This run uses the IHP SG13G2 PDK with a modified .lib file. The gates' delay, capacitance and power values were changed, so the results differ from those of the original IHP SG13G2. The other PDK files (.lef, .gds, wire RC) are unchanged.

### src/rtl/data_c_head_body_split.sv
// data_c_head_body_split: routes the first HEAD_NUM beats of each frame to the
// head port and the remaining beats to the body port, each with its own last flag.
// Optional runt-frame padding is enabled by DATA_C_HEAD_BODY_SPLIT_RUNT_PAD_EN:
// a frame of at most HEAD_NUM beats then gets one PAD_DATA body beat and is
// counted in runt_cnt; without the macro runt frames emit no body beat.
module data_c_head_body_split #(
    parameter int unsigned             DSIZE    = 8,
    parameter int unsigned             HEAD_NUM = 4,
    parameter logic [DSIZE-1:0]        PAD_DATA = '0
) (
    input  logic             clock,
    input  logic             rst,
    input  logic [DSIZE-1:0] s_data,
    input  logic             s_valid,
    input  logic             s_last,
    output logic             s_ready,
    output logic [DSIZE-1:0] head_data,
    output logic             head_valid,
    output logic             head_last,
    input  logic             head_ready,
    output logic [DSIZE-1:0] body_data,
    output logic             body_valid,
    output logic             body_last,
    input  logic             body_ready,
    output logic [15:0]      runt_cnt
);

    localparam int unsigned CW = $clog2(HEAD_NUM + 1);

    typedef enum logic [1:0] {
        ST_HEAD = 2'd0,
        ST_BODY = 2'd1,
        ST_PAD  = 2'd2
    } state_t;

    state_t           state_q, state_d;
    logic [CW-1:0]    cnt_q, cnt_d;
    logic [DSIZE-1:0] head_data_q, head_data_d;
    logic             head_valid_q, head_valid_d;
    logic             head_last_q, head_last_d;
    logic [DSIZE-1:0] body_data_q, body_data_d;
    logic             body_valid_q, body_valid_d;
    logic             body_last_q, body_last_d;

    logic             head_free_c;
    logic             body_free_c;
    logic             accept_c;

    // A slot can take a new beat when empty or draining this cycle
    assign head_free_c = !head_valid_q || head_ready;
    assign body_free_c = !body_valid_q || body_ready;
    assign s_ready     = !rst && (((state_q == ST_HEAD) && head_free_c) ||
                                  ((state_q == ST_BODY) && body_free_c));
    assign accept_c    = s_valid && s_ready;

`ifdef DATA_C_HEAD_BODY_SPLIT_RUNT_PAD_EN
    logic [15:0] runt_q, runt_d;
`endif

    // Next-state: slot drain, head/body steering, runt padding
    always_comb begin
        state_d      = state_q;
        cnt_d        = cnt_q;
        head_data_d  = head_data_q;
        head_valid_d = head_valid_q;
        head_last_d  = head_last_q;
        body_data_d  = body_data_q;
        body_valid_d = body_valid_q;
        body_last_d  = body_last_q;
`ifdef DATA_C_HEAD_BODY_SPLIT_RUNT_PAD_EN
        runt_d       = runt_q;
`endif
        if (head_valid_q && head_ready) head_valid_d = 1'b0;
        if (body_valid_q && body_ready) body_valid_d = 1'b0;

        case (state_q)
            ST_HEAD: begin
                if (accept_c) begin
                    head_data_d  = s_data;
                    head_valid_d = 1'b1;
                    if (s_last) begin
                        head_last_d = 1'b1;
                        cnt_d       = '0;
`ifdef DATA_C_HEAD_BODY_SPLIT_RUNT_PAD_EN
                        state_d     = ST_PAD;
                        if (runt_q != 16'hFFFF) runt_d = runt_q + 16'd1;
`else
                        state_d     = ST_HEAD;
`endif
                    end else if (cnt_q == CW'(HEAD_NUM - 1)) begin
                        head_last_d = 1'b1;
                        cnt_d       = '0;
                        state_d     = ST_BODY;
                    end else begin
                        head_last_d = 1'b0;
                        cnt_d       = cnt_q + CW'(1);
                    end
                end
            end
            ST_BODY: begin
                if (accept_c) begin
                    body_data_d  = s_data;
                    body_valid_d = 1'b1;
                    body_last_d  = s_last;
                    if (s_last) state_d = ST_HEAD;
                end
            end
`ifdef DATA_C_HEAD_BODY_SPLIT_RUNT_PAD_EN
            ST_PAD: begin
                if (body_free_c) begin
                    body_data_d  = PAD_DATA;
                    body_valid_d = 1'b1;
                    body_last_d  = 1'b1;
                    state_d      = ST_HEAD;
                end
            end
`endif
            default: state_d = ST_HEAD;
        endcase
    end

    // State and output slot registers; reset discards any partial frame
    always_ff @(posedge clock or posedge rst) begin
        if (rst) begin
            state_q      <= ST_HEAD;
            cnt_q        <= '0;
            head_data_q  <= '0;
            head_valid_q <= 1'b0;
            head_last_q  <= 1'b0;
            body_data_q  <= '0;
            body_valid_q <= 1'b0;
            body_last_q  <= 1'b0;
        end else begin
            state_q      <= state_d;
            cnt_q        <= cnt_d;
            head_data_q  <= head_data_d;
            head_valid_q <= head_valid_d;
            head_last_q  <= head_last_d;
            body_data_q  <= body_data_d;
            body_valid_q <= body_valid_d;
            body_last_q  <= body_last_d;
        end
    end

`ifdef DATA_C_HEAD_BODY_SPLIT_RUNT_PAD_EN
    // Saturating runt-frame counter
    always_ff @(posedge clock or posedge rst) begin
        if (rst) runt_q <= '0;
        else     runt_q <= runt_d;
    end
    assign runt_cnt = runt_q;
`else
    assign runt_cnt = '0;
`endif

    assign head_data  = head_data_q;
    assign head_valid = head_valid_q;
    assign head_last  = head_last_q;
    assign body_data  = body_data_q;
    assign body_valid = body_valid_q;
    assign body_last  = body_last_q;

endmodule

### config.mk
export PLATFORM = ihp-sg13g2
export DESIGN_NAME = data_c_head_body_split
export DESIGN_NICKNAME = d
export VERILOG_FILES = /design/src/rtl/data_c_head_body_split.sv
export SDC_FILE = /design/constraint.sdc
export NUM_CORES = 1
export LEC_CHECK = 0
export ABC_AREA = 1
export BUFFER_PORTS_ARGS = -buffer_cell sg13g2_buf_2
export CORE_MARGIN = 20
export CORE_UTILIZATION = 48
export CTS_CLUSTER_DIAMETER = 100
export CTS_CLUSTER_SIZE = 5
export DETAILED_ROUTE_END_ITERATION = 16
export LIB_FILES = /design/modified/sg13g2_stdcell_typ_1p20V_25C.lib
export PLACE_DENSITY_LB_ADDON = 0.25
export SYNTH_ARGS = -nofsm -noshare
export SYNTH_HDL_FRONTEND = slang
export SYNTH_SLANG_ARGS = --single-unit
### constraint.sdc
create_clock -name clock -period 1.75 [get_ports clock]
set_input_delay 0.0875 -clock clock [delete_from_list [all_inputs] [get_ports clock]]
set_output_delay 0.0875 -clock clock [all_outputs]
set_load 0.02 [all_outputs]
### ihp-sg13g2_excerpts/config.mk
# Some lines of ihp-sg13g2/config.mk
# The design's config.mk overrides what is set with ?=.
export DONT_USE_CELLS += \
sg13g2_lgcp_1 \
sg13g2_sighold \
sg13g2_slgcp_1 \
sg13g2_dfrbp_2
export IO_PLACER_V ?= Metal2
export IO_PLACER_H ?= Metal3
export CORE_MARGIN ?= 17.5
export PLACE_DENSITY ?= 0.65
export MIN_ROUTING_LAYER    ?= Metal2
export MAX_ROUTING_LAYER    ?= Metal5
### ihp-sg13g2_excerpts/tech.lef
# Some lines of ihp-sg13g2/lef/sg13g2_tech.lef
LAYER Metal1
  TYPE ROUTING ;
  DIRECTION HORIZONTAL ;
  PITCH 0.42 ;
  WIDTH 0.16 ;
END Metal1
LAYER Metal2
  TYPE ROUTING ;
  DIRECTION VERTICAL ;
  PITCH 0.48 ;
  WIDTH 0.20 ;
END Metal2
LAYER Metal3
  TYPE ROUTING ;
  DIRECTION HORIZONTAL ;
  PITCH 0.42 ;
  WIDTH 0.20 ;
END Metal3
LAYER Metal4
  TYPE ROUTING ;
  DIRECTION VERTICAL ;
  PITCH 0.48 ;
  WIDTH 0.20 ;
END Metal4
LAYER Metal5
  TYPE ROUTING ;
  DIRECTION HORIZONTAL ;
  PITCH 0.42 ;
  WIDTH 0.20 ;
END Metal5
# Some lines of ihp-sg13g2/lef/sg13g2_stdcell.lef
SITE CoreSite
  CLASS CORE ;
  SIZE 0.48 BY 3.78 ;
END CoreSite
### ihp-sg13g2_excerpts/setRC.tcl
# Some lines of ihp-sg13g2/setRC.tcl
# kohm/um and pF/um, for estimates until the routed wires are extracted.
set_layer_rc -layer Metal2 -resistance 2.53519E-03 -capacitance 1.69121E-04
set_layer_rc -layer Metal3 -resistance 1.54329E-03 -capacitance 1.82832E-04
set_layer_rc -layer Metal4 -resistance 6.31424E-04 -capacitance 1.66454E-04
set_layer_rc -layer Metal5 -resistance 6.84051E-04 -capacitance 8.57431E-05
set_wire_rc -signal -resistance 2.07259E-03 -capacitance 1.73072E-04
set_wire_rc -clock -resistance 2.48603E-03 -capacitance 1.44812E-04
### ihp-sg13g2_excerpts/modified/cells.lib
/* Modified .lib (not the original IHP SG13G2 values) */
/* An excerpt, not the whole library; the values are the modified ones that the flow read. It holds,
   for a selection of cell families, the type with the most total area after synthesis (run 1). It
   also covers part of the worst setup path after layout (run 1). Delay tables are given for some
   arcs of that path, cut to the rows and columns near its slews and loads. Further tables are
   examples, with their first few index points only. Other cells, attributes and tables are omitted.
   */
/* /design/modified/sg13g2_stdcell_typ_1p20V_25C.lib (modified) */
library (sg13g2_stdcell_typ_1p20V_25C) {
  delay_model : table_lookup;
  capacitive_load_unit (1,pf);
  leakage_power_unit : "1pW";
  time_unit : "1ns";
  voltage_unit : "1V";
  nom_voltage : 1.2;
  power_lut_template (POWER_7x7ds1) {
    variable_1 : input_transition_time;
    variable_2 : total_output_net_capacitance;
  }
  lu_table_template (TIMING_DELAY_7x7ds1) {
    variable_1 : input_net_transition;
    variable_2 : total_output_net_capacitance;
  }
  power_lut_template (passive_POWER_7x1ds1) {
    variable_1 : input_transition_time;
  }
  cell (sg13g2_a21oi_1) {
    area : 9.072;
    cell_leakage_power : 67.5414;
    pin (Y) {
      direction : "output";
      function : "!((A1*A2)+B1)";
      timing () {
        related_pin : "A1";
        timing_sense : negative_unate;
        timing_type : combinational;
        cell_rise (TIMING_DELAY_7x7ds1) {
          index_1 ("0.0186, 0.0966, 0.174");
          index_2 ("0.001, 0.0234");
          values ( \
            "0.0497248, 0.189425", \
            "0.0770067, 0.223832", \
            "0.0919408, 0.252759" \
          );
        }
      }
    }
    pin (A1) {
      direction : "input";
      capacitance : 0.00328517;
    }
    pin (A2) {
      direction : "input";
      capacitance : 0.00332394;
    }
    pin (B1) {
      direction : "input";
      capacitance : 0.00313734;
    }
  }
  cell (sg13g2_and3_1) {
    area : 12.7008;
    cell_leakage_power : 104.13;
    pin (X) {
      direction : "output";
      function : "(A*B*C)";
      timing () {
        related_pin : "A";
        timing_sense : positive_unate;
        timing_type : combinational;
        cell_rise (TIMING_DELAY_7x7ds1) {
          index_1 ("0.0186, 0.0966");
          index_2 ("0.001, 0.0234");
          values ( \
            "0.0845064, 0.155578", \
            "0.114398, 0.185949" \
          );
        }
      }
    }
    pin (A) {
      direction : "input";
      capacitance : 0.00296679;
    }
    pin (B) {
      direction : "input";
      capacitance : 0.00294186;
    }
    pin (C) {
      direction : "input";
      capacitance : 0.0029513;
    }
  }
  cell (sg13g2_buf_1) {
    area : 7.2576;
    cell_leakage_power : 62.8807;
    pin (X) {
      direction : "output";
      function : "A";
      internal_power () {
        related_pin : "A";
        rise_power (POWER_7x7ds1) {
          index_1 ("0.0186, 0.0966, 0.174");
          index_2 ("0.001, 0.0234, 0.039");
          values ( \
            "0.00668587, 0.00716557, 0.00715325", \
            "0.00636837, 0.00676156, 0.00685141", \
            "0.00641282, 0.00670126, 0.00671134" \
          );
        }
      }
    }
    pin (A) {
      direction : "input";
      capacitance : 0.00203705;
    }
  }
  cell (sg13g2_buf_2) {
    area : 9.072;
    pin (X) {
      direction : "output";
      function : "A";
      timing () {
        related_pin : "A";
        timing_sense : positive_unate;
        timing_type : combinational;
        cell_rise (TIMING_DELAY_7x7ds1) {
          index_1 ("0.0186, 0.0966, 0.174");
          index_2 ("0.001, 0.0468");
          values ( \
            "0.0644785, 0.145132", \
            "0.107535, 0.189431", \
            "0.135393, 0.218993" \
          );
        }
      }
    }
    pin (A) {
      direction : "input";
      capacitance : 0.00235733;
    }
  }
  cell (sg13g2_dfrbpq_1) {
    area : 48.9888;
    cell_leakage_power : 285.889;
    pin (Q) {
      direction : "output";
      function : "IQ";
      timing () {
        related_pin : "CLK";
        timing_sense : non_unate;
        timing_type : rising_edge;
        cell_fall (TIMING_DELAY_7x7ds1) {
          index_1 ("0.0186, 0.0966");
          index_2 ("0.001, 0.0234");
          values ( \
            "0.168171, 0.227939", \
            "0.209164, 0.26907" \
          );
        }
      }
    }
    pin (CLK) {
      direction : "input";
      capacitance : 0.00312974;
      internal_power () {
        rise_power (passive_POWER_7x1ds1) {
          index_1 ("0.0186, 0.0966, 0.174");
          values ( \
            "0.0185586, 0.0179096, 0.017954" \
          );
        }
      }
    }
    pin (D) {
      direction : "input";
      capacitance : 0.00160417;
    }
    pin (RESET_B) {
      direction : "input";
      capacitance : 0.00574793;
    }
    ff (IQ,IQN) {
      clear : "RESET_B'";
      clocked_on : "CLK";
      next_state : "D";
    }
  }
  cell (sg13g2_inv_1) {
    area : 5.4432;
    cell_leakage_power : 33.3917;
    pin (Y) {
      direction : "output";
      function : "!(A)";
      timing () {
        related_pin : "A";
        timing_sense : negative_unate;
        timing_type : combinational;
        cell_rise (TIMING_DELAY_7x7ds1) {
          index_1 ("0.0186, 0.0966, 0.174");
          index_2 ("0.001, 0.0234");
          values ( \
            "0.0164518, 0.0679175", \
            "0.0318667, 0.101903", \
            "0.0395674, 0.128824" \
          );
        }
      }
    }
    pin (A) {
      direction : "input";
      capacitance : 0.00338359;
    }
  }
  cell (sg13g2_mux2_1) {
    area : 18.144;
    cell_leakage_power : 211.852;
    pin (X) {
      direction : "output";
      function : "(!S*A0)+(S*A1)";
      timing () {
        related_pin : "A0";
        timing_sense : positive_unate;
        timing_type : combinational;
        cell_rise (TIMING_DELAY_7x7ds1) {
          index_1 ("0.0186, 0.0966");
          index_2 ("0.001, 0.0234");
          values ( \
            "0.0707639, 0.134018", \
            "0.102573, 0.166126" \
          );
        }
      }
    }
    pin (A0) {
      direction : "input";
      capacitance : 0.00228005;
    }
    pin (A1) {
      direction : "input";
      capacitance : 0.00236538;
    }
    pin (S) {
      direction : "input";
      capacitance : 0.00414125;
    }
  }
  cell (sg13g2_nand2_1) {
    area : 7.2576;
    cell_leakage_power : 69.8712;
    pin (Y) {
      direction : "output";
      function : "!(A*B)";
      timing () {
        related_pin : "A";
        timing_sense : negative_unate;
        timing_type : combinational;
        cell_fall (TIMING_DELAY_7x7ds1) {
          index_1 ("0.0186, 0.0966, 0.174");
          index_2 ("0.001, 0.0234, 0.039");
          values ( \
            "0.0349732, 0.144005, 0.217944", \
            "0.0614002, 0.192095, 0.267005", \
            "0.0762963, 0.23339, 0.31342" \
          );
        }
      }
      internal_power () {
        related_pin : "B";
        rise_power (POWER_7x7ds1) {
          index_1 ("0.0186, 0.0966");
          index_2 ("0.001, 0.0234, 0.039");
          values ( \
            "0.00379794, 0.0040852, 0.00403714", \
            "0.00350092, 0.00382015, 0.00383027" \
          );
        }
      }
    }
    pin (A) {
      direction : "input";
      capacitance : 0.00305909;
    }
    pin (B) {
      direction : "input";
      capacitance : 0.00315681;
    }
  }
  cell (sg13g2_nor2_1) {
    area : 7.2576;
    cell_leakage_power : 44.7787;
    pin (Y) {
      direction : "output";
      function : "!(A+B)";
    }
    pin (A) {
      direction : "input";
      capacitance : 0.00310149;
    }
    pin (B) {
      direction : "input";
      capacitance : 0.00297744;
    }
  }
  cell (sg13g2_nor2b_2) {
    area : 12.7008;
    pin (Y) {
      direction : "output";
      function : "!(A+!B_N)";
      timing () {
        related_pin : "A";
        timing_sense : negative_unate;
        timing_type : combinational;
        cell_rise (TIMING_DELAY_7x7ds1) {
          index_1 ("0.0186, 0.0966, 0.174");
          index_2 ("0.001, 0.0468");
          values ( \
            "0.0368663, 0.200302", \
            "0.0615664, 0.242692", \
            "0.0740438, 0.282986" \
          );
        }
      }
    }
    pin (A) {
      direction : "input";
      capacitance : 0.00578508;
    }
    pin (B_N) {
      direction : "input";
      capacitance : 0.00273408;
    }
  }
  cell (sg13g2_o21ai_1) {
    area : 9.072;
    cell_leakage_power : 125.374;
    pin (Y) {
      direction : "output";
      function : "!((A1+A2)*B1)";
      timing () {
        related_pin : "A1";
        timing_sense : negative_unate;
        timing_type : combinational;
        cell_rise (TIMING_DELAY_7x7ds1) {
          index_1 ("0.0186, 0.0966");
          index_2 ("0.001, 0.0234");
          values ( \
            "0.0761993, 0.254935", \
            "0.108697, 0.291876" \
          );
        }
      }
    }
    pin (A1) {
      direction : "input";
      capacitance : 0.00380985;
    }
    pin (A2) {
      direction : "input";
      capacitance : 0.00377488;
    }
    pin (B1) {
      direction : "input";
      capacitance : 0.00362688;
    }
  }
  cell (sg13g2_tielo) {
    area : 7.2576;
    cell_leakage_power : 36.4442;
    pin (L_LO) {
      direction : "output";
      function : "0";
    }
  }
}
# results with the modified .lib
### Use of the excerpt's cells after synthesis (run 1)

Cells by type
* dfrbpq_1: number 24, area 1175.7 um^2
* nand2_1: number 29, area 210.5 um^2
* buf_1: number 20, area 145.2 um^2
* mux2_1: number 8, area 145.2 um^2
* inv_1: number 7, area 38.1 um^2
* nor2_1: number 4, area 29.0 um^2
* o21ai_1: number 2, area 18.1 um^2
* and3_1: number 1, area 12.7 um^2
* nor2b_2: number 1, area 12.7 um^2
* a21oi_1: number 1, area 9.1 um^2
* buf_2: number 1, area 9.1 um^2
* tielo: number 1, area 7.3 um^2
* types not in the excerpt (6): number 22, area 226.8 um^2
* all cells: number 121, area 2039.4 um^2

### Slew, load and delay along the final worst setup path (run 1)

With extracted wires. A load is pins plus wire; the timer also models wire resistance, so a delay can differ from the table's value at that load.

* kind: flip-flop to output port
* launch clock arrival: 0.2319 ns

Arcs
* dfrbpq_1: timing arc CLK to Q, edge in and out rise to fall, wire delay to the input 0.0000 ns, slew at the input 0.0800 ns, output load 0.0146 pF, cell delay 0.2367 ns
* nand3_1: timing arc C to Y, edge in and out fall to rise, wire delay to the input 0.0001 ns, slew at the input 0.0576 ns, output load 0.0088 pF, cell delay 0.0828 ns
* nand2_1: timing arc A to Y, edge in and out rise to fall, wire delay to the input 0.0000 ns, slew at the input 0.0694 ns, output load 0.0067 pF, cell delay 0.0835 ns
* nor2b_2: timing arc A to Y, edge in and out fall to rise, wire delay to the input 0.0001 ns, slew at the input 0.0738 ns, output load 0.0183 pF, cell delay 0.1208 ns
* buf_1: timing arc A to X, edge in and out rise to rise, wire delay to the input 0.0002 ns, slew at the input 0.1164 ns, output load 0.0353 pF, cell delay 0.2161 ns
* buf_2: timing arc A to X, edge in and out rise to rise, wire delay to the input 0.0005 ns, slew at the input 0.1721 ns, output load 0.0225 pF, cell delay 0.1737 ns

* arrival: 1.1468 ns
* data required time: 1.6625 ns
* setup slack: 0.5157 ns

# results with the modified .lib
==> metrics.cfg, run 1 <==
[floorplanning]
fp.dieW_um=105.2
taps=0
fp-row-count=16
io_pins=51
die_h_um=105.2
core_um2=3919
initial_core_util=0.5204
dieArea_um2=11060

[cells_and_area]
fin_nets=181
syn_to_final_growth_pct=18.68
final_cell_mix=buf_2 (39), nand2_1 (29), dfrbpq_1 (24)
fin_area_um2=2420
drive_gt1_frac=0.2485
antenna_cells=0
final_common_cell=buf_2
final.fill_count=214

[worst_hold_path]
hold_class=in -> reg

[cts]
clkLatencyLatePin_ps=240
cts_tree=built
cts_resized=0
cts.sinks=24
clkTransAtPathRegs_ps=80
cts-buffers-inserted=5
post-cts-setup-buffers=0
cts_root_buf=buf_2
htreeDepth=2
cts_buffer_depth=2
ctsHoldBuffers=0

[critical_path]
slowest_stage=dfrbpq_1
end_kind=output pin
path_class=reg -> out
crit_family=buffers and inverters
crit_fanout=8
r2r_slack_ps=590
path_cells=nand3_1, nand2_1, nor2b_2, buf_1, buf_2
critPathBufInv=2
cp.arrival_ps=1150
slowest_delay_ps=240
cp-start-kind=flip-flop
cp_data_required_time_ps=1660

[sta]
grt_setup_unrepaired=false
skew_ps=4.368
post-route-period-util=0.7053
setup-tns-final_ps=0
setup_viol_count_final=0
drv_slew=0
drv_fanout=0
worst_pin_slew_ps=326.7
clock.fmax_ghz=0.8102
slew_headroom=0.8697
finalHoldViolCount=0
fin_crit_ps=1234
setup_slack_ps=515.7

[detailed_routing]
dr.pass1.iters=3
wl_mm=4.055
wl_metal4_um=25
drc=0
routedWlPerCell_um=24.58
vias=864
drtAntennaViolNets=0
viasPerCell=5.236
metal3_length_mm=1.709
dr.first_iter.drc_count=38
metal2_length_mm=2.321

[synth]
synth_largest_area_cell=dfrbpq_1
syn_area_per_cell_um2=16.85
ys_types=18
yosysSeqAreaShare=0.5765
synth.area.top_cells=dfrbpq_1 (58%), nand2_1 (10%), buf_1 (7.1%)
ys_ff_latch=24
yosys_warnings=1
syn_inst=121
syn_area_um2=2039
yosysTopAreaCellShare=0.5765

[global_routing]
grt_busiest_layer=Metal2
grt_pass1_wl_mm=6.422
grt_overflow=0
track_usage=0.05508
grt.metal2_usage=0.1445
antenna_found_initial=0
grt.metal4_usage=0
grt_max_degree=9
grt_pass1_vias=964
grt_util_metal3=0.08400

[placement]
dpl_cell_area_um2=2375
portBuffers=34
place_congestion=0.4981
dpl_worst_slack_ps=542.9
hpwl_mm=3.383

[job]
max-cap-violations=0

[power_and_ir_drop]
power_density_nw_per_um2=1062
p_leak_nw=65.75
power_w=0.002570
ir_drop_uv=10390

[status]
status=finished, final reports clean

[routing by layer]
metal | vias up | part of all wire
Metal1 | 476 | -
Metal2 | 382 | 0.57
Metal3 | 6 | 0.42
Metal4 | 0 | 0.0062
Metal5 | - | 0
[cell families after synthesis]
group,synth area share
compound gates,0.01335
other cells,0.003559
simple gates,0.2304
mux,0.07117
buf+inv,0.1050
flops,0.5765
[cell usage after synthesis]
library cell	n
and2_1	1
and3_1	1
nor2_1	4
a21oi_1	1
inv_1	7
dfrbpq_1	24
inv_2	1
tielo	1
buf_2	1
nand2_1	29
mux2_1	8
nand4_1	13
o21ai_1	2
nand2b_1	1
nor2b_2	1
buf_1	20
buf_4	1
nand3_1	5
[sequential cells by signal (all words and copies together) (netlist names)]
name	cells
head_data	8
head_valid	1
head_last	1
state_q	1
cnt_q	3
body_last	1
body_valid	1
body_data	8
[metrics by stage]
stage / hold slack [ps] / util / std cells
after detailed placement: 268.0 / 0.6060 / 160
after floorplan: 171.9 / - / 136
after global placement: 272.1 / 0.6060 / 160
after CTS: 21.40 / 0.6176 / 165
after global routing: 1.022 / 0.6176 / 165
final: 26.03 / 0.6176 / 165
[cell type report]
class / instances / area [um2] / area share
Multi-Input combinational cell: 66 / 642.3 / 0.2654
Tie cell: 16 / 116.1 / 0.04798
Timing Repair Buffer: 46 / 395.5 / 0.1634
Inverter: 8 / 45.36 / 0.01874
Clock buffer: 5 / 45.36 / 0.01874
Sequential cell: 24 / 1176 / 0.4858
[path summary, 6_finish.rpt]
kind / depth (start not counted) / start / end
max in group asynchronous: 4 / rst / head_data[4]
worst min-delay path: 2 / body_ready / body_valid
min in group asynchronous: 2 / rst / head_data[7]
worst max register to register: 4 / state_q[0] / body_last
worst max-delay path: 5 / state_q[0] / s_ready
worst min register to register: 2 / head_data[2] / head_data[2]
[power by group]
group	internal (W)	total (W)	switching [W]
registers	0.00173	0.00180	0.0000737
clock network	0.0000671	0.000183	0.000116
logic	0.000301	0.000588	0.000287
No activity file was read; power rests on OpenSTA's default activity.
==> run 2: changes to the inputs <==
--- a/config.mk
+++ b/config.mk
@@ -5,10 +5,10 @@
 export SDC_FILE = /design/constraint.sdc
 export NUM_CORES = 1
 export LEC_CHECK = 0
-export ABC_AREA = 1
+export ABC_AREA = 0
 export BUFFER_PORTS_ARGS = -buffer_cell sg13g2_buf_2
 export CORE_MARGIN = 20
-export CORE_UTILIZATION = 48
+export CORE_UTILIZATION = 47
 export CTS_CLUSTER_DIAMETER = 100
 export CTS_CLUSTER_SIZE = 5
 export DETAILED_ROUTE_END_ITERATION = 16
==> constraint.sdc (replaced) <==
create_clock -name clock -period 1.15 [get_ports clock]
set_input_delay 0.0575 -clock clock [delete_from_list [all_inputs] [get_ports clock]]
set_output_delay 0.0575 -clock clock [all_outputs]
set_load 0.02 [all_outputs]
# results with the modified .lib
==> metrics.cfg, run 2 <==
[status]
status=finished, final reports clean

[floorplanning]
dieArea_um2=10770  ; -2.6%
core_um2=3832  ; -2.2%
taps=0  ; unchanged
initial_core_util=0.4991  ; -0.02132
fp.dieW_um=103.8  ; -1.3%
fp-row-count=16  ; unchanged
die_h_um=103.8  ; -1.3%
io_pins=51  ; unchanged

[sta]
drv_fanout=0  ; unchanged
grt_setup_unrepaired=false
finalHoldViolCount=0  ; unchanged
setup_viol_count_final=0  ; unchanged
skew_ps=5.904  ; +1.535 ps
clock.fmax_ghz=0.9545
fin_crit_ps=1048
slew_headroom=0.8933  ; +0.02363
setup-tns-final_ps=0  ; unchanged
worst_pin_slew_ps=267.4  ; -59.24 ps
post-route-period-util=0.9110
drv_slew=0  ; unchanged

[critical_path]
crit_fanout=7  ; -1
path_cells=nor3_2, buf_2, mux2_1
cp-start-kind=flip-flop
cp.arrival_ps=1160  ; about the same
path_class=reg -> reg
end_kind=flip-flop
cp_data_required_time_ps=1260  ; -400 ps
slowest_stage=dfrbpq_1
slowest_delay_ps=270  ; +30 ps

[synth]
syn_inst=89  ; -26%
ys_top_cells_by_count=dfrbpq_1 (24), mux2_1 (18), buf_1 (16), inv_1 (5), nor2_1 (5)
yosysMostFrequentCell=dfrbpq_1
yosys_warnings=1  ; unchanged
ys_ff_latch=24  ; unchanged
synth_largest_area_cell=dfrbpq_1
ys_types=18  ; unchanged
synth.area.top_cells=dfrbpq_1 (61%), mux2_1 (17%), buf_1 (6.1%)
ys.flop_type=dfrbpq_1
syn_area_um2=1912  ; -6.2%
yosysTopAreaCellShare=0.6148  ; +0.03829
syn_area_per_cell_um2=21.49  ; +27%
yosysSeqAreaShare=0.6148  ; +0.03829

[cts]
cts_tree=built
clkTransAtPathRegs_ps=80  ; about the same
post-cts-setup-buffers=0  ; unchanged
cts_buffer_depth=2  ; unchanged
cts_resized=0  ; unchanged
clkLatencyLatePin_ps=230  ; about the same
cts-buffers-inserted=5  ; unchanged
htreeDepth=2  ; unchanged
cts_root_buf=buf_2
cts.sinks=24  ; unchanged

[detailed_routing]
dr.first_iter.drc_count=53  ; +39%
wl_metal4_um=12  ; -52%
metal2_length_mm=1.902  ; -18%
vias=722  ; -16%
wl_mm=3.647  ; -10%
metal3_length_mm=1.732  ; +1.3%
drc=0  ; unchanged
routedWlPerCell_um=26.24  ; +6.8%
dr.pass1.iters=4  ; +1
viasPerCell=5.194  ; -0.80%
drtAntennaViolNets=0  ; unchanged

[cells_and_area]
final_common_cell=buf_2
multi_input_area_um2=562.5  ; -12%
drive_gt1_frac=0.3309  ; +0.08245
ff_latch_area_um2=1176  ; unchanged
final.fill_count=191  ; -11%
syn_to_final_growth_pct=24.19
fin_nets=155  ; -14%
fin_cells=139  ; -16%
final_cell_mix=buf_2 (40), dfrbpq_1 (24), mux2_1 (18)
antenna_cells=0  ; unchanged

[global_routing]
grt.metal4_usage=0  ; unchanged
grt_max_degree=9  ; unchanged
grt.metal2_usage=0.1220  ; -0.02249
grt_pass1_vias=787  ; -18%
grt_busiest_layer=Metal2
grt_overflow=0  ; unchanged
track_usage=0.05036  ; -0.004726
antenna_found_initial=0  ; unchanged
grt_pass1_wl_mm=5.630  ; -12%
grt_util_metal3=0.08412  ; +0.0001243

[worst_hold_path]
hold_class=in -> reg

[placement]
dpl.cell_count=130  ; -19%
place_congestion=0.5747  ; +15%
hpwl_mm=2.990  ; -12%
portBuffers=34  ; unchanged

[job]
max-cap-violations=0  ; unchanged

[power_and_ir_drop]
power_density_nw_per_um2=1259  ; +19%
p_leak_nw=66.97  ; +1.8%
ir_drop_uv=5899  ; -43%

==> run 2: changes by cell type in the layout (fill, tap and decap cells not counted), sizes merged, moves of 2 or more <==
| cell | change |
|---|---|
| a21oi | +2 |
| nand3 | -5 |
| o21ai | +2 |
| nand2 | -27 |
| mux2 | +11 |
| inv | -3 |
| nor2b | +2 |
| buf | -3 |
| nand4 | -12 |
| dlygate4sd3 | +4 |
| nand2b | +2 |
==> run 2: power breakdown <==
part	switching, W	internal (W)	total [W]
combinational	0.000204	0.000248	0.000453
sequential	0.0000479	0.00222	0.00227
clock	0.000169	0.000102	0.000271
==> run 2: worst paths after layout <==
kind / from / to / slack [ps] / depth (start not counted)
max: state_q[0] / head_data[2] / 100 / 3
min: s_data[5] / head_data[5] / 30 / 2
max reg2reg: state_q[0] / head_data[2] / 100 / 3
min reg2reg: cnt_q[2] / cnt_q[2] / 310 / 2
max in group asynchronous: rst / head_data[2] / 600 / 3
min in group asynchronous: rst / body_valid / 190 / 2
==> run 2: worst max-delay path, delay by kind of cell, from the launching register on <==
family	cells	cell delay, ps
multiplexers	1	160
AND/OR/NAND/NOR	1	270
flip-flops	1	270
buffers and inverters	1	220
==> run 2: logic make-up after synthesis <==
kind of cell,after synthesis,share of synthesized area
flip-flops,24,0.6148
other,1,0.003795
AND/OR/NAND/NOR,16,0.07970
multiplexers,19,0.1812
AO/OA/AOI/OAI,7,0.03321
buffers and inverters,22,0.08729
==> run 2: through the flow <==
stage	util	setup slack, ps	hold WS, ps	area [um2]	power, W
6_report	0.6198	102.4	29.30	2375	0.002991
4_1_cts	0.6027	94.54	10.17	2310	0.002997
2_1_floorplan	-	155.5	136.9	2021	0.002597
5_1_grt	0.6198	1.535	2.062	2375	0.003066
3_3_place_gp	0.5909	133.9	261.5	2264	0.002750
3_5_place_dp	0.5909	78.73	264.6	2264	0.002758
==> run 2: what timing repair did <==
item,CTS,global route
endpoints found under the setup margin,0,0
hold endpoints to repair,0,4
hold buffers,0,4
==> run 2: layer usage <==
layer | up-vias | share of wire
Metal2 | 334 | 0.52
Metal1 | 384 | -
Metal3 | 4 | 0.47
Metal4 | 0 | 0.0033
Metal5 | - | 0
==> run 2: final cells by class <==
cell class / instances / area share
inverter: 5 / 0.01146
sequential: 24 / 0.4950
timing repair buffer: 47 / 0.1887
multi-input combinational: 42 / 0.2368
tie: 16 / 0.04889
clock buffer: 5 / 0.01910
==> run 3: changes to the inputs <==
--- a/config.mk
+++ b/config.mk
@@ -12,6 +12,7 @@
 export CTS_CLUSTER_DIAMETER = 100
 export CTS_CLUSTER_SIZE = 5
 export DETAILED_ROUTE_END_ITERATION = 16
+export GPL_TIMING_DRIVEN = 0
 export LIB_FILES = /design/modified/sg13g2_stdcell_typ_1p20V_25C.lib
 export PLACE_DENSITY_LB_ADDON = 0.25
 export SYNTH_ARGS = -nofsm -noshare
==> constraint.sdc (replaced) <==
create_clock -name clock -period 1.15 [get_ports clock]
set_input_delay 0.0575 -clock clock [delete_from_list [all_inputs] [get_ports clock]]
set_output_delay 0.0575 -clock clock [all_outputs]
set_load 0.01 [all_outputs]
# results with the modified .lib
==> metrics.cfg, run 3 (synthesis gave the netlist of run 2 again) <==
[sta]
clock.fmax_ghz=0.9172  ; -3.9%
worst_pin_slew_ps=293.1  ; +25.66 ps
drv_fanout=0  ; unchanged
setup-tns-final_ps=0  ; unchanged
slew_headroom=0.8831  ; -0.01023
setup_viol_count_final=0  ; unchanged
drv_slew=0  ; unchanged
fin_crit_ps=1090  ; +42.63 ps
post-route-period-util=0.9481  ; +0.03707
skew_ps=5.516  ; -0.3880 ps
finalHoldViolCount=0  ; unchanged

[floorplanning]
taps=0  ; unchanged
die_h_um=103.8  ; unchanged
fp.dieW_um=103.8  ; unchanged
initial_core_util=0.4991  ; unchanged
core_um2=3832  ; unchanged
io_pins=51  ; unchanged
fp-row-count=16  ; unchanged
dieArea_um2=10770  ; unchanged

[detailed_routing]
dr.first_iter.drc_count=41  ; -23%
routedWlPerCell_um=25.82  ; -1.6%
drc=0  ; unchanged
drtAntennaViolNets=0  ; unchanged
vias=773  ; +7.1%
viasPerCell=5.052  ; -2.7%
dr.pass1.iters=4  ; unchanged
wl_mm=3.950  ; +8.3%

[critical_path]
end_kind=flip-flop
crit_fanout=8  ; +1
crit_start=head_valid
cp_data_required_time_ps=1270  ; about the same
cp-start-kind=flip-flop
slowest_stage=dfrbpq_1
path_class=reg -> reg
r2r.worst_path.cells=5  ; +2
rr_endpoint=cnt_q[0]
critPathBufInv=2  ; +1
path_cells=nor2b_2, nor3_2, buf_8, buf_2, mux2_1
crit_family=buffers and inverters
r2r_start=head_valid
r2r_slack_ps=60  ; -40 ps
cp.arrival_ps=1210  ; +50 ps
slowest_delay_ps=220  ; -50 ps

[placement]
portBuffers=34  ; unchanged
hpwl_mm=3.165  ; +5.9%
dpl.cell_count=145  ; +12%
place_congestion=0.5750  ; about the same

[cells_and_area]
fin_cells=153  ; +10%
multi_input_area_um2=569.7  ; +1.3%
final_core_util=0.6468  ; +0.02699
final_cell_mix=buf_2 (42), dfrbpq_1 (24), buf_1 (21)
final.fill_count=200  ; +4.7%
final_common_cell=buf_2
drive_gt1_frac=0.3268  ; -0.004138
ff_latch_area_um2=1176  ; unchanged
antenna_cells=0  ; unchanged
syn_to_final_growth_pct=29.60
fin_nets=169  ; +9.0%

[worst_hold_path]
hold_class=in -> reg
hold_path_end=head_data[1]
min_path_cells=2  ; unchanged
hold_start=s_data[1]

[global_routing]
antenna_found_initial=0  ; unchanged
grt_max_degree=9  ; unchanged
grt_pass1_wl_mm=5.896  ; +4.7%
grt_pass1_vias=841  ; +6.9%
grt_overflow=0  ; unchanged
track_usage=0.05308  ; +0.002727

[power_and_ir_drop]
power_density_nw_per_um2=1191  ; -5.4%
p_comb_frac=0.139  ; -0.012
p_clk_frac=0.092  ; about the same
internal-power_w=0.002581  ; +0.45%
switching_power_w=0.0003702  ; -12%
p_leak_nw=61.74  ; -7.8%
ir_drop_uv=7018  ; +19%
pwr-share-seq=0.769  ; +0.011
switching_share=0.1254  ; -0.01538

[status]
status=finished, final reports clean

[cts]
clkTransAtPathRegs_ps=80  ; about the same
cts_buffer_depth=2  ; unchanged
cts-buffers-inserted=5  ; unchanged
cts.sinks=24  ; unchanged
cts_root_buf=buf_2
cts_tree=built
clkLatencyLatePin_ps=230  ; about the same
htreeDepth=2  ; unchanged

[job]
max-cap-violations=0  ; unchanged

-- run 3: metrics by stage --
step | hold WS [ps] | area, um2 | setup slack, ps | power (W)
after floorplan | 136.9 | 2021 | 199.0 | 0.002537
after global placement | 260.0 | 2330 | 101.3 | 0.002695
after detailed placement | 265.1 | 2380 | -171.4 | 0.002715
after CTS | 12.32 | 2437 | 44.92 | 0.002950
after global routing | 1.906 | 2478 | -15.00 | 0.003019
final | 20.06 | 2478 | 59.73 | 0.002952
-- run 3: worst max path at each step --
stage	end	slack (ps)	cells after the start
final	cnt_q[0]	60	5
after CTS	cnt_q[0]	40	5
after global placement	head_data[0]	100	5
after floorplan	head_data[0]	200	4
after detailed placement	cnt_q[0]	-170	6
after global routing	head_data[0]	-10	5
-- run 3: power by group through the flow --
| stage | Sequential [W] | Combinational, W | Clock, W |
|---|---|---|---|
| after floorplan | 0.00233 | 0.000206 | 0 |
| after global placement | 0.00231 | 0.000388 | 0 |
| after detailed placement | 0.00231 | 0.000401 | 0 |
| after CTS | 0.00227 | 0.000404 | 0.000274 |
| after global routing | 0.00228 | 0.000444 | 0.000296 |
| final | 0.00227 | 0.000411 | 0.000270 |
-- run 3: final cells by class --
cell class | count | area share
plain buffers | 17 | 0.05637
repair buffers | 44 | 0.1633
clock buffers | 5 | 0.01830
tie cells | 16 | 0.04685
inverters | 5 | 0.01098
flip-flops and latches | 24 | 0.4744
multi-input cells | 42 | 0.2299
-- run 3: layer usage --
metal / up-vias / track usage / routed length, um
Metal4: 0 / 0 / 62
Metal3: 14 / 0.08345 / 1801
Metal2: 344 / 0.1357 / 2087
Metal1: 415 / - / -
Metal5: - / 0 / 0
-- run 3: timing repair --
action	in CTS	in global routing
setup buffers	1	0
hold endpoints to repair	0	2
pin swaps	1	1
setup endpoints to repair	15	16
hold buffers	0	2
gates resized for setup	2	3
